==> src/rtl/vga_timing_gen.sv <==
// vga_timing_gen
// Parametrised VGA timing generator. Divides clk down to a pixel tick and
// runs the x/y raster counters on it. Decodes sync, blank and the line/frame
// event strobes, with an optional per-pixel delay pipeline on sync and blank
// so they line up with a multi-cycle pixel renderer.
//
// Ports:
//   clk, reset    system clock, asynchronous active-high reset
//   pix_tick      one-clk pulse per pixel
//   x, y          raster position (0..HMAX-1, 0..VMAX-1)
//   active        visible-area flag, undelayed
//   hsync, vsync  sync outputs with programmable polarity, delayed PIPE_DELAY ticks
//   blank_b       high while visible, delayed PIPE_DELAY ticks
//   sync_b        tied low
//   line_start, frame_start, vblank_start   one-clk event strobes
//   frame_cnt     16-bit frame counter, present only with VGA_FRAME_COUNT_EN
//
// Build option: define VGA_FRAME_COUNT_EN to add the frame_cnt output.
module vga_timing_gen #(
    parameter int HACTIVE    = 640,
    parameter int HFP        = 16,
    parameter int HSYN       = 96,
    parameter int HBP        = 48,
    parameter int VACTIVE    = 480,
    parameter int VFP        = 10,
    parameter int VSYN       = 2,
    parameter int VBP        = 33,
    parameter int DIV        = 2,
    parameter int HS_POL     = 0,
    parameter int VS_POL     = 0,
    parameter int PIPE_DELAY = 0,
    parameter int CW         = 11
) (
    input  logic          clk,
    input  logic          reset,
    output logic          pix_tick,
    output logic [CW-1:0] x,
    output logic [CW-1:0] y,
    output logic          active,
    output logic          hsync,
    output logic          vsync,
    output logic          blank_b,
    output logic          sync_b,
    output logic          line_start,
    output logic          frame_start,
`ifdef VGA_FRAME_COUNT_EN
    output logic          vblank_start,
    output logic [15:0]   frame_cnt
`else
    output logic          vblank_start
`endif
);

    localparam int HMAX = HACTIVE + HFP + HSYN + HBP;
    localparam int VMAX = VACTIVE + VFP + VSYN + VBP;
    localparam int DW   = (DIV > 1) ? $clog2(DIV) : 1;

    localparam logic [DW-1:0] DIV_LAST = DW'(DIV - 1);
    localparam logic [CW-1:0] X_LAST   = CW'(HMAX - 1);
    localparam logic [CW-1:0] Y_LAST   = CW'(VMAX - 1);
    localparam logic [CW-1:0] H_VIS    = CW'(HACTIVE);
    localparam logic [CW-1:0] V_VIS    = CW'(VACTIVE);
    localparam logic [CW-1:0] HS_START = CW'(HACTIVE + HFP);
    localparam logic [CW-1:0] HS_END   = CW'(HACTIVE + HFP + HSYN);
    localparam logic [CW-1:0] VS_START = CW'(VACTIVE + VFP);
    localparam logic [CW-1:0] VS_END   = CW'(VACTIVE + VFP + VSYN);

    logic [DW-1:0] div_cnt_q, div_cnt_d;
    logic [CW-1:0] x_q, x_d;
    logic [CW-1:0] y_q, y_d;

    logic hs_raw, vs_raw, vis_raw;
    logic hs_dly, vs_dly, vis_dly;

    // With DIV=1 DIV_LAST is 0, so the divider sits at 0 and the tick is constant.
    assign pix_tick = (div_cnt_q == DIV_LAST);

    always_comb begin
        div_cnt_d = (div_cnt_q == DIV_LAST) ? '0 : div_cnt_q + DW'(1);
        x_d = x_q;
        y_d = y_q;
        if (pix_tick) begin
            if (x_q == X_LAST) begin
                x_d = '0;
                y_d = (y_q == Y_LAST) ? '0 : y_q + CW'(1);
            end else begin
                x_d = x_q + CW'(1);
            end
        end
    end

    always_ff @(posedge clk or posedge reset) begin
        if (reset) begin
            div_cnt_q <= '0;
            x_q       <= '0;
            y_q       <= '0;
        end else begin
            div_cnt_q <= div_cnt_d;
            x_q       <= x_d;
            y_q       <= y_d;
        end
    end

    assign hs_raw  = (x_q >= HS_START) && (x_q < HS_END);
    assign vs_raw  = (y_q >= VS_START) && (y_q < VS_END);
    assign vis_raw = (x_q < H_VIS) && (y_q < V_VIS);

    generate
        if (PIPE_DELAY == 0) begin : g_no_dly
            assign hs_dly  = hs_raw;
            assign vs_dly  = vs_raw;
            assign vis_dly = vis_raw;
        end else begin : g_dly
            // Bit 0 takes the fresh decode; the MSB is the oldest sample.
            logic [PIPE_DELAY-1:0] hs_pipe_q,  hs_pipe_d;
            logic [PIPE_DELAY-1:0] vs_pipe_q,  vs_pipe_d;
            logic [PIPE_DELAY-1:0] vis_pipe_q, vis_pipe_d;

            always_comb begin
                hs_pipe_d  = hs_pipe_q;
                vs_pipe_d  = vs_pipe_q;
                vis_pipe_d = vis_pipe_q;
                if (pix_tick) begin
                    hs_pipe_d  = (hs_pipe_q  << 1) | PIPE_DELAY'(hs_raw);
                    vs_pipe_d  = (vs_pipe_q  << 1) | PIPE_DELAY'(vs_raw);
                    vis_pipe_d = (vis_pipe_q << 1) | PIPE_DELAY'(vis_raw);
                end
            end

            // Reset to zero: sync inactive and blanking asserted until the pipe fills.
            always_ff @(posedge clk or posedge reset) begin
                if (reset) begin
                    hs_pipe_q  <= '0;
                    vs_pipe_q  <= '0;
                    vis_pipe_q <= '0;
                end else begin
                    hs_pipe_q  <= hs_pipe_d;
                    vs_pipe_q  <= vs_pipe_d;
                    vis_pipe_q <= vis_pipe_d;
                end
            end

            assign hs_dly  = hs_pipe_q[PIPE_DELAY-1];
            assign vs_dly  = vs_pipe_q[PIPE_DELAY-1];
            assign vis_dly = vis_pipe_q[PIPE_DELAY-1];
        end
    endgenerate

    assign x            = x_q;
    assign y            = y_q;
    assign active       = vis_raw;
    assign hsync        = (HS_POL != 0) ? hs_dly : ~hs_dly;
    assign vsync        = (VS_POL != 0) ? vs_dly : ~vs_dly;
    assign blank_b      = vis_dly;
    assign sync_b       = 1'b0;
    assign line_start   = pix_tick && (x_q == '0);
    assign frame_start  = line_start && (y_q == '0);
    assign vblank_start = line_start && (y_q == V_VIS);

`ifdef VGA_FRAME_COUNT_EN
    logic [15:0] frame_cnt_q, frame_cnt_d;

    always_comb begin
        frame_cnt_d = frame_start ? frame_cnt_q + 16'd1 : frame_cnt_q;
    end

    always_ff @(posedge clk or posedge reset) begin
        if (reset) begin
            frame_cnt_q <= '0;
        end else begin
            frame_cnt_q <= frame_cnt_d;
        end
    end

    assign frame_cnt = frame_cnt_q;
`endif

endmodule

==> config.mk <==
export PLATFORM = ihp-sg13g2
export DESIGN_NAME = vga_timing_gen
export DESIGN_NICKNAME = d
export VERILOG_FILES = /design/src/rtl/vga_timing_gen.sv
export SDC_FILE = /design/constraint.sdc
export NUM_CORES = 1
export LEC_CHECK = 0
export BUFFER_PORTS_ARGS = -buffer_cell sg13g2_buf_2
export CAP_MARGIN = 5
export CORE_ASPECT_RATIO = 0.6
export CORE_MARGIN = 20
export CORE_UTILIZATION = 30
export CTS_BUF_LIST = sg13g2_buf_4
export DETAILED_ROUTE_END_ITERATION = 8
export MAX_ROUTING_LAYER = Metal4
export PLACE_DENSITY_LB_ADDON = 0.25
export SYNTH_ARGS = -nofsm -noshare
export SYNTH_HDL_FRONTEND = slang
export SYNTH_SLANG_ARGS = --single-unit
==> constraint.sdc <==
create_clock -name clk -period 1.3 [get_ports clk]
set_clock_uncertainty 0.1 [all_clocks]
set_input_delay 0.26 -clock clk [delete_from_list [all_inputs] [get_ports clk]]
set_output_delay 0.26 -clock clk [all_outputs]
set_load 0.02 [all_outputs]
==> flow_metrics.tcl, run 1 <==
set metrics [dict create \
    fin_crit_sh_pct 106 \
    ys_ff_latch 23 \
    hold_class "reg -> reg" \
    final_area_um2 3010 \
    ios 33 \
    timing.fmax_mhz 727 \
    grt_max_degree 9 \
    route.metal4.wl_um 0 \
    crit_chain "nor4_2 -> and3_2 -> and4_1 -> buf_2" \
    setup_viol 3 \
    n_tap_cell 0 \
    max_cap_viol_count 0 \
    row_count 16 \
    viasPerCell 5.65 \
    postCtsHoldBufs 0 \
    cp_data_arrival_time_ns 1.02 \
    wl_per_cell_um 24.1 \
    post-route-drc-count 0 \
    synth_top_area_cell "dfrbpq_1" \
    tritoncts "done" \
    endpoint_kind "output port" \
    n_antenna_cell 0 \
    required_ns 0.94 \
    fin_total_pwr_mw 1.24 \
    clock_sinks 23 \
    critPathSlowestCell "dfrbpq_2" \
    critPathKind "reg -> out" \
    slowest_delay_ns 0.19 \
    die-height_um 107 \
    syn-num-nets 125 \
    yosys-top-cells-area "dfrbpq_1 51%, xnor2_1 5.2%, xor2_1 4.6%" \
    synth_cell_types 27 \
    syn-instance-count 123 \
    dieWidth_um 151 \
    cp_max_fo 3 \
    cts_buffer_depth 2 \
    metal2_length_um 2390 \
    wirelength_um 4630 \
    clk_latency_ns 0.19 \
    grt_first_pass_wirelength_um 7210 \
    gp_congestion 0.615 \
    metal3_wirelength_um 2240 \
    nets 195 \
    maxSlewViolCount 0 \
    numCtsBuffers 5 \
    tns_ns -0.183 \
    syn-mean-instance-area_um2 18.1 \
    power_leakage_nw 250 \
    portBuffers 31 \
    synth.cell_area_um2 2230 \
    area_delta_synth_final_pct 35.0 \
    antenna_found_initial 0 \
    via_count 1084 \
    grt_overflow 0 \
    final_layout_size_suffix_gt1_share_pct 38.5 \
    run_status "finished with violations" \
    cts_root_buf "buf_4" \
    yosysTopAreaCellShare_pct 50.6 \
    synth_warnings 1 \
    hold_slack_ns 0.171 \
    first_iter_violations 27 \
    dr.pass1.iters 3 \
    slew_headroom_pct 90.0 \
    drv_fanout 0 \
    violations "setup timing" \
    grt.total_usage_pct 5.64 \
    final_hold_viol_count 0 \
    powerDensity_nw_per_um2 414 \
    ant_nets 0 \
    fillers 404 \
    period_needed_ns 1.38 \
    ys_seq_area_share_pct 50.6 \
    grt_pass1_vias 1207 \
    rsz0062_at_grt "yes" \
    cp-start-kind "flip-flop" \
    multi_input_area_um2 1050 \
    initial_core_util_pct 33.2 \
    dp_hpwl_um 3630 \
    die-area_um2 16100 \
    final-seq-area_um2 1150 \
    coreArea_um2 6710 \
    placed_cell_area_um2 2630 \
    clk_pin_slew_ns 0.04 \
    ctsHtreeMaxLevel 2 \
    ir_drop_mv 3.16 \
    tightest_slew_ns 0.250 \
    setup_ws_ns -0.0755 \
]
## cells in the final DEF, fill, tap and decap left out, types with 4 or more instances in the layout
cell type / count
a21o_1: 4
and2_1: 5
and4_1: 5
buf_1: 26
buf_2: 32
buf_4: 7
buf_8: 8
dfrbpq_1: 10
dfrbpq_2: 13
inv_1: 6
nand2_1: 9
nand3_1: 7
nand4_1: 7
nor3_1: 4
nor3_2: 5
nor4_2: 5
o21ai_1: 4
xnor2_1: 8
xor2_1: 7
## registers in the layout, indices dropped and copies added (netlist names)
name	cells
x	11
y	11
pix_tick	1
## logic make-up (layout without fill, tap and decap cells)
kind of cell / after synthesis / in the layout / share of synthesized area (%)
compound gates: 10 / 10 / 4.80
other cells: 1 / 1 / 0.326
mux: 1 / 1 / 0.814
xor+xnor: 15 / 15 / 9.77
simple gates: 63 / 63 / 29.1
buf+inv: 10 / 79 / 4.64
flops: 23 / 23 / 50.6
## worst paths after layout
kind / to / startpoint / slack [ns] / depth (start not counted)
setup / recovery: frame_start / x[10] / -0.08 / 4
hold / removal: pix_tick / pix_tick / 0.17 / 1
setup reg to reg: y[8] / y[3] / 0.06 / 4
hold reg to reg: pix_tick / pix_tick / 0.17 / 1
max in group asynchronous: y[4] / reset / 0.59 / 3
min in group asynchronous: pix_tick / reset / 0.20 / 2
## critical path: cells and delay by family (launching register included)
kind / cells / cell delay [ns]
buffers and inverters: 1 / 0.10
DFF: 1 / 0.19
and+or+nand+nor: 3 / 0.52
## layout make-up
class / count / share of cell area [%]
Sequential cell: 23 / 38.2
Multi-Input combinational cell: 89 / 34.9
Timing Repair Buffer: 68 / 23.2
Clock buffer: 5 / 2.41
Inverter: 5 / 0.905
Tie cell: 1 / 0.241
Clock inverter: 1 / 0.181
## synth_stat cells
master,count
nand2_1,9
nand3_1,7
nor4_1,5
nand4_1,7
xnor2_1,8
dfrbpq_1,23
xor2_1,7
a22oi_1,1
nor3_2,2
mux2_1,1
nor2_2,2
and4_1,5
inv_1,5
a21oi_1,1
and2_1,5
tielo,1
buf_8,2
buf_4,1
buf_1,2
a21o_1,4
o21ai_1,4
nor2b_1,3
nor2_1,4
and3_1,2
nor4_2,2
nor3_1,7
nand2b_1,3
## stage by stage
step,util [%],std cells,setup WS [ns]
6_report,44.9,192,-0.0755
5_1_grt,44.9,192,-0.150
2_1_floorplan,-,123,0.0250
3_3_place_gp,39.2,173,0.0293
3_5_place_dp,39.2,173,0.0525
4_1_cts,42.2,185,-0.108
## where the power goes
group / total, mW / internal, mW / switching (mW)
logic: 0.0129 / 0.00226 / 0.0107
clock network: 0.288 / 0.144 / 0.144
registers: 0.944 / 0.944 / 0
## per-layer routing
layer | part of all wire (%) | up-vias | track usage, %
Metal2 | 52 | 493 | 9.25
Metal3 | 48 | 0 | 7.09
Metal4 | 0 | 0 | 0
Metal1 | - | 591 | -
Metal5 | 0 | - | -
## repair_timing
action | CTS | global route
setup endpoints to repair | 7 | 19
gates resized for setup | 17 | 22
setup buffers | 6 | 11
pin swaps | 11 | 10
Power figures use the tool's default switching activity.
==> run 2, diff against run 1 <==
==> constraint.sdc (replaced) <==
create_clock -name clk -period 1.6 [get_ports clk]
set_clock_uncertainty 0.1 [all_clocks]
set_input_delay 0.32 -clock clk [delete_from_list [all_inputs] [get_ports clk]]
set_output_delay 0.32 -clock clk [all_outputs]
set_load 0.02 [all_outputs]
==> run 2 against run 1 <==
  * The run now ends clean
  * Wire length is 6.4% lower
  * Die area did not move
  * Sequential share of layout area is 5.6 points higher
  * Worst hold slack improved by 0.033 ns
  * Final area shrank 14%
  * Cell count down 15%
  * Flip-flop and latch count is the same
  * Utilization shrank 6.4 points
  * Largest cell class unchanged
==> flow_metrics.tcl, run 2 (same netlist as run 1, synthesis figures left out) <==
set metrics [dict create \
    run_status "finished clean" \
    grt_max_degree 9 \
    ant_nets 0 \
    slew_headroom_pct 87.1 \
    postCtsHoldBufs 0 \
    critPathKind "reg -> out" \
    endpoint_kind "output port" \
    multi_input_area_um2 991 \
    numCtsBuffers 5 \
    tns_ns 0 \
    die-height_um 107 \
    antenna_found_initial 0 \
    crit_family "simple AND/OR/NAND/NOR gates" \
    viasPerCell 5.96 \
    cp_num_buf_inv 1 \
    grt_pass1_vias 1051 \
    dr.pass1.iters 4 \
    hold_class "reg -> reg" \
    die-area_um2 16100 \
    clk_latency_ns 0.19 \
    n_antenna_cell 0 \
    slowest_delay_ns 0.26 \
    final-seq-area_um2 1130 \
    coreArea_um2 6710 \
    clk_pin_slew_ns 0.04 \
    max_cap_viol_count 0 \
    clock_sinks 23 \
    fin_crit_sh_pct 95.4 \
    final_layout_size_suffix_gt1_share_pct 28.2 \
    gp_congestion 0.615 \
    post-route-drc-count 0 \
    drv_fanout 0 \
    tightest_slew_ns 0.323 \
    row_count 16 \
    maxSlewViolCount 0 \
    first_iter_violations 39 \
    nets 166 \
    n_tap_cell 0 \
    via_count 971 \
    grt_first_pass_wirelength_um 6790 \
    initial_core_util_pct 33.2 \
    cts_root_buf "buf_4" \
    area_delta_synth_final_pct 15.8 \
    dp_hpwl_um 3490 \
    ctsHtreeMaxLevel 2 \
    cp_max_fo 8 \
    required_ns 1.18 \
    layout_common_cells "31 x buf_2, 21 x dfrbpq_1, 9 x nand2_1" \
    final_hold_viol_count 0 \
    layout_commonest_cell "buf_2" \
    cts_buffer_depth 2 \
    ir_drop_mv 4.27 \
    powerDensity_nw_per_um2 395 \
    setup_ws_ns 0.0729 \
    pre_cts_ws_ns 0.171 \
    wirelength_um 4330 \
    power_leakage_nw 267 \
    tritoncts "done" \
    portBuffers 31 \
    rsz0062_at_grt "no" \
    cts_resized 0 \
    grt_overflow 0 \
    cp-start-kind "flip-flop" \
    dieWidth_um 151 \
    period_needed_ns 1.53 \
    timing.fmax_mhz 655 \
    cts_setup_buffers 0 \
    crit_chain "nor4_2 -> and3_2 -> and4_1 -> buf_2" \
    setup_viol 0 \
    wl_per_cell_um 26.6 \
    ios 33 \
    grt.total_usage_pct 5.45 \
    fillers 435 \
    cp_data_arrival_time_ns 1.11 \
    critPathSlowestCell "dfrbpq_1" \
]
[run 2: changes by cell type in the layout (fill, tap and decap cells not counted)]
| cell | before | now |
|---|---|---|
| nor4_1 | 2 | 5 |
| dfrbpq_2 | 13 | 2 |
| buf_1 | 26 | 7 |
| nor3_2 | 5 | 2 |
| buf_4 | 7 | 6 |
| nor4_2 | 5 | 2 |
| dfrbpq_1 | 10 | 21 |
| nor2_1 | 3 | 4 |
| nor3_1 | 4 | 7 |
| buf_2 | 32 | 31 |
| nor2_2 | 3 | 2 |
| buf_8 | 8 | 0 |
[run 2: power breakdown]
part           internal, mW  switching, mW
logic               0.00182        0.00898
registers             0.766              0
clock network         0.117          0.125
total                 0.885          0.134
[run 2: worst reg2reg max path, stage by stage (launching register included)]
cell and delay, ns:
dfrbpq_1 0.26, nor4_2 0.20, nand4_1 0.34, buf_4 0.18
nor3_1 0.14, xor2_1 0.13
[run 2: area by class of cell]
class                           count  area share [%]
Clock buffer                        5            2.81
Clock inverter                      1           0.211
Inverter                            5            1.05
Multi-Input combinational cell     89            38.4
Sequential cell                    23            43.8
Tie cell                            1           0.281
Timing Repair Buffer               39            13.4
[run 2: per-layer routing]
| metal | track usage, % | wire length, µm | vias up | share of wire, % |
|---|---|---|---|---|
| Metal1 | - | - | 529 | - |
| Metal2 | 9.04 | 2120 | 439 | 49 |
| Metal3 | 6.77 | 2200 | 3 | 51 |
| Metal4 | 0 | 7 | 0 | 0.16 |
| Metal5 | - | 0 | - | 0 |
[run 2: path summary, 6_finish.rpt]
check | cells after the start | slack (ns) | to | start
max reg2reg | 5 | 0.12 | y[10] | x[7]
min | 1 | 0.20 | pix_tick | pix_tick
min reg2reg | 1 | 0.20 | pix_tick | pix_tick
min in group asynchronous | 2 | 0.35 | x[5] | reset
max | 4 | 0.07 | frame_start | x[7]
max in group asynchronous | 3 | 0.77 | y[1] | reset
[run 2: stage by stage]
stage / instance area [µm²] / total power [mW] / cells / utilization (%) / hold slack (ns)
after CTS: 2580 / 1.03 / 163 / 38.4 / 0.227
after global routing: 2580 / 1.05 / 163 / 38.5 / 0.229
final: 2580 / 1.02 / 163 / 38.5 / 0.204
after global placement: 2500 / 0.786 / 157 / 37.3 / 0.204
after floorplan: 2230 / 0.782 / 123 / - / 0.238
after detailed placement: 2500 / 0.786 / 157 / 37.3 / 0.214
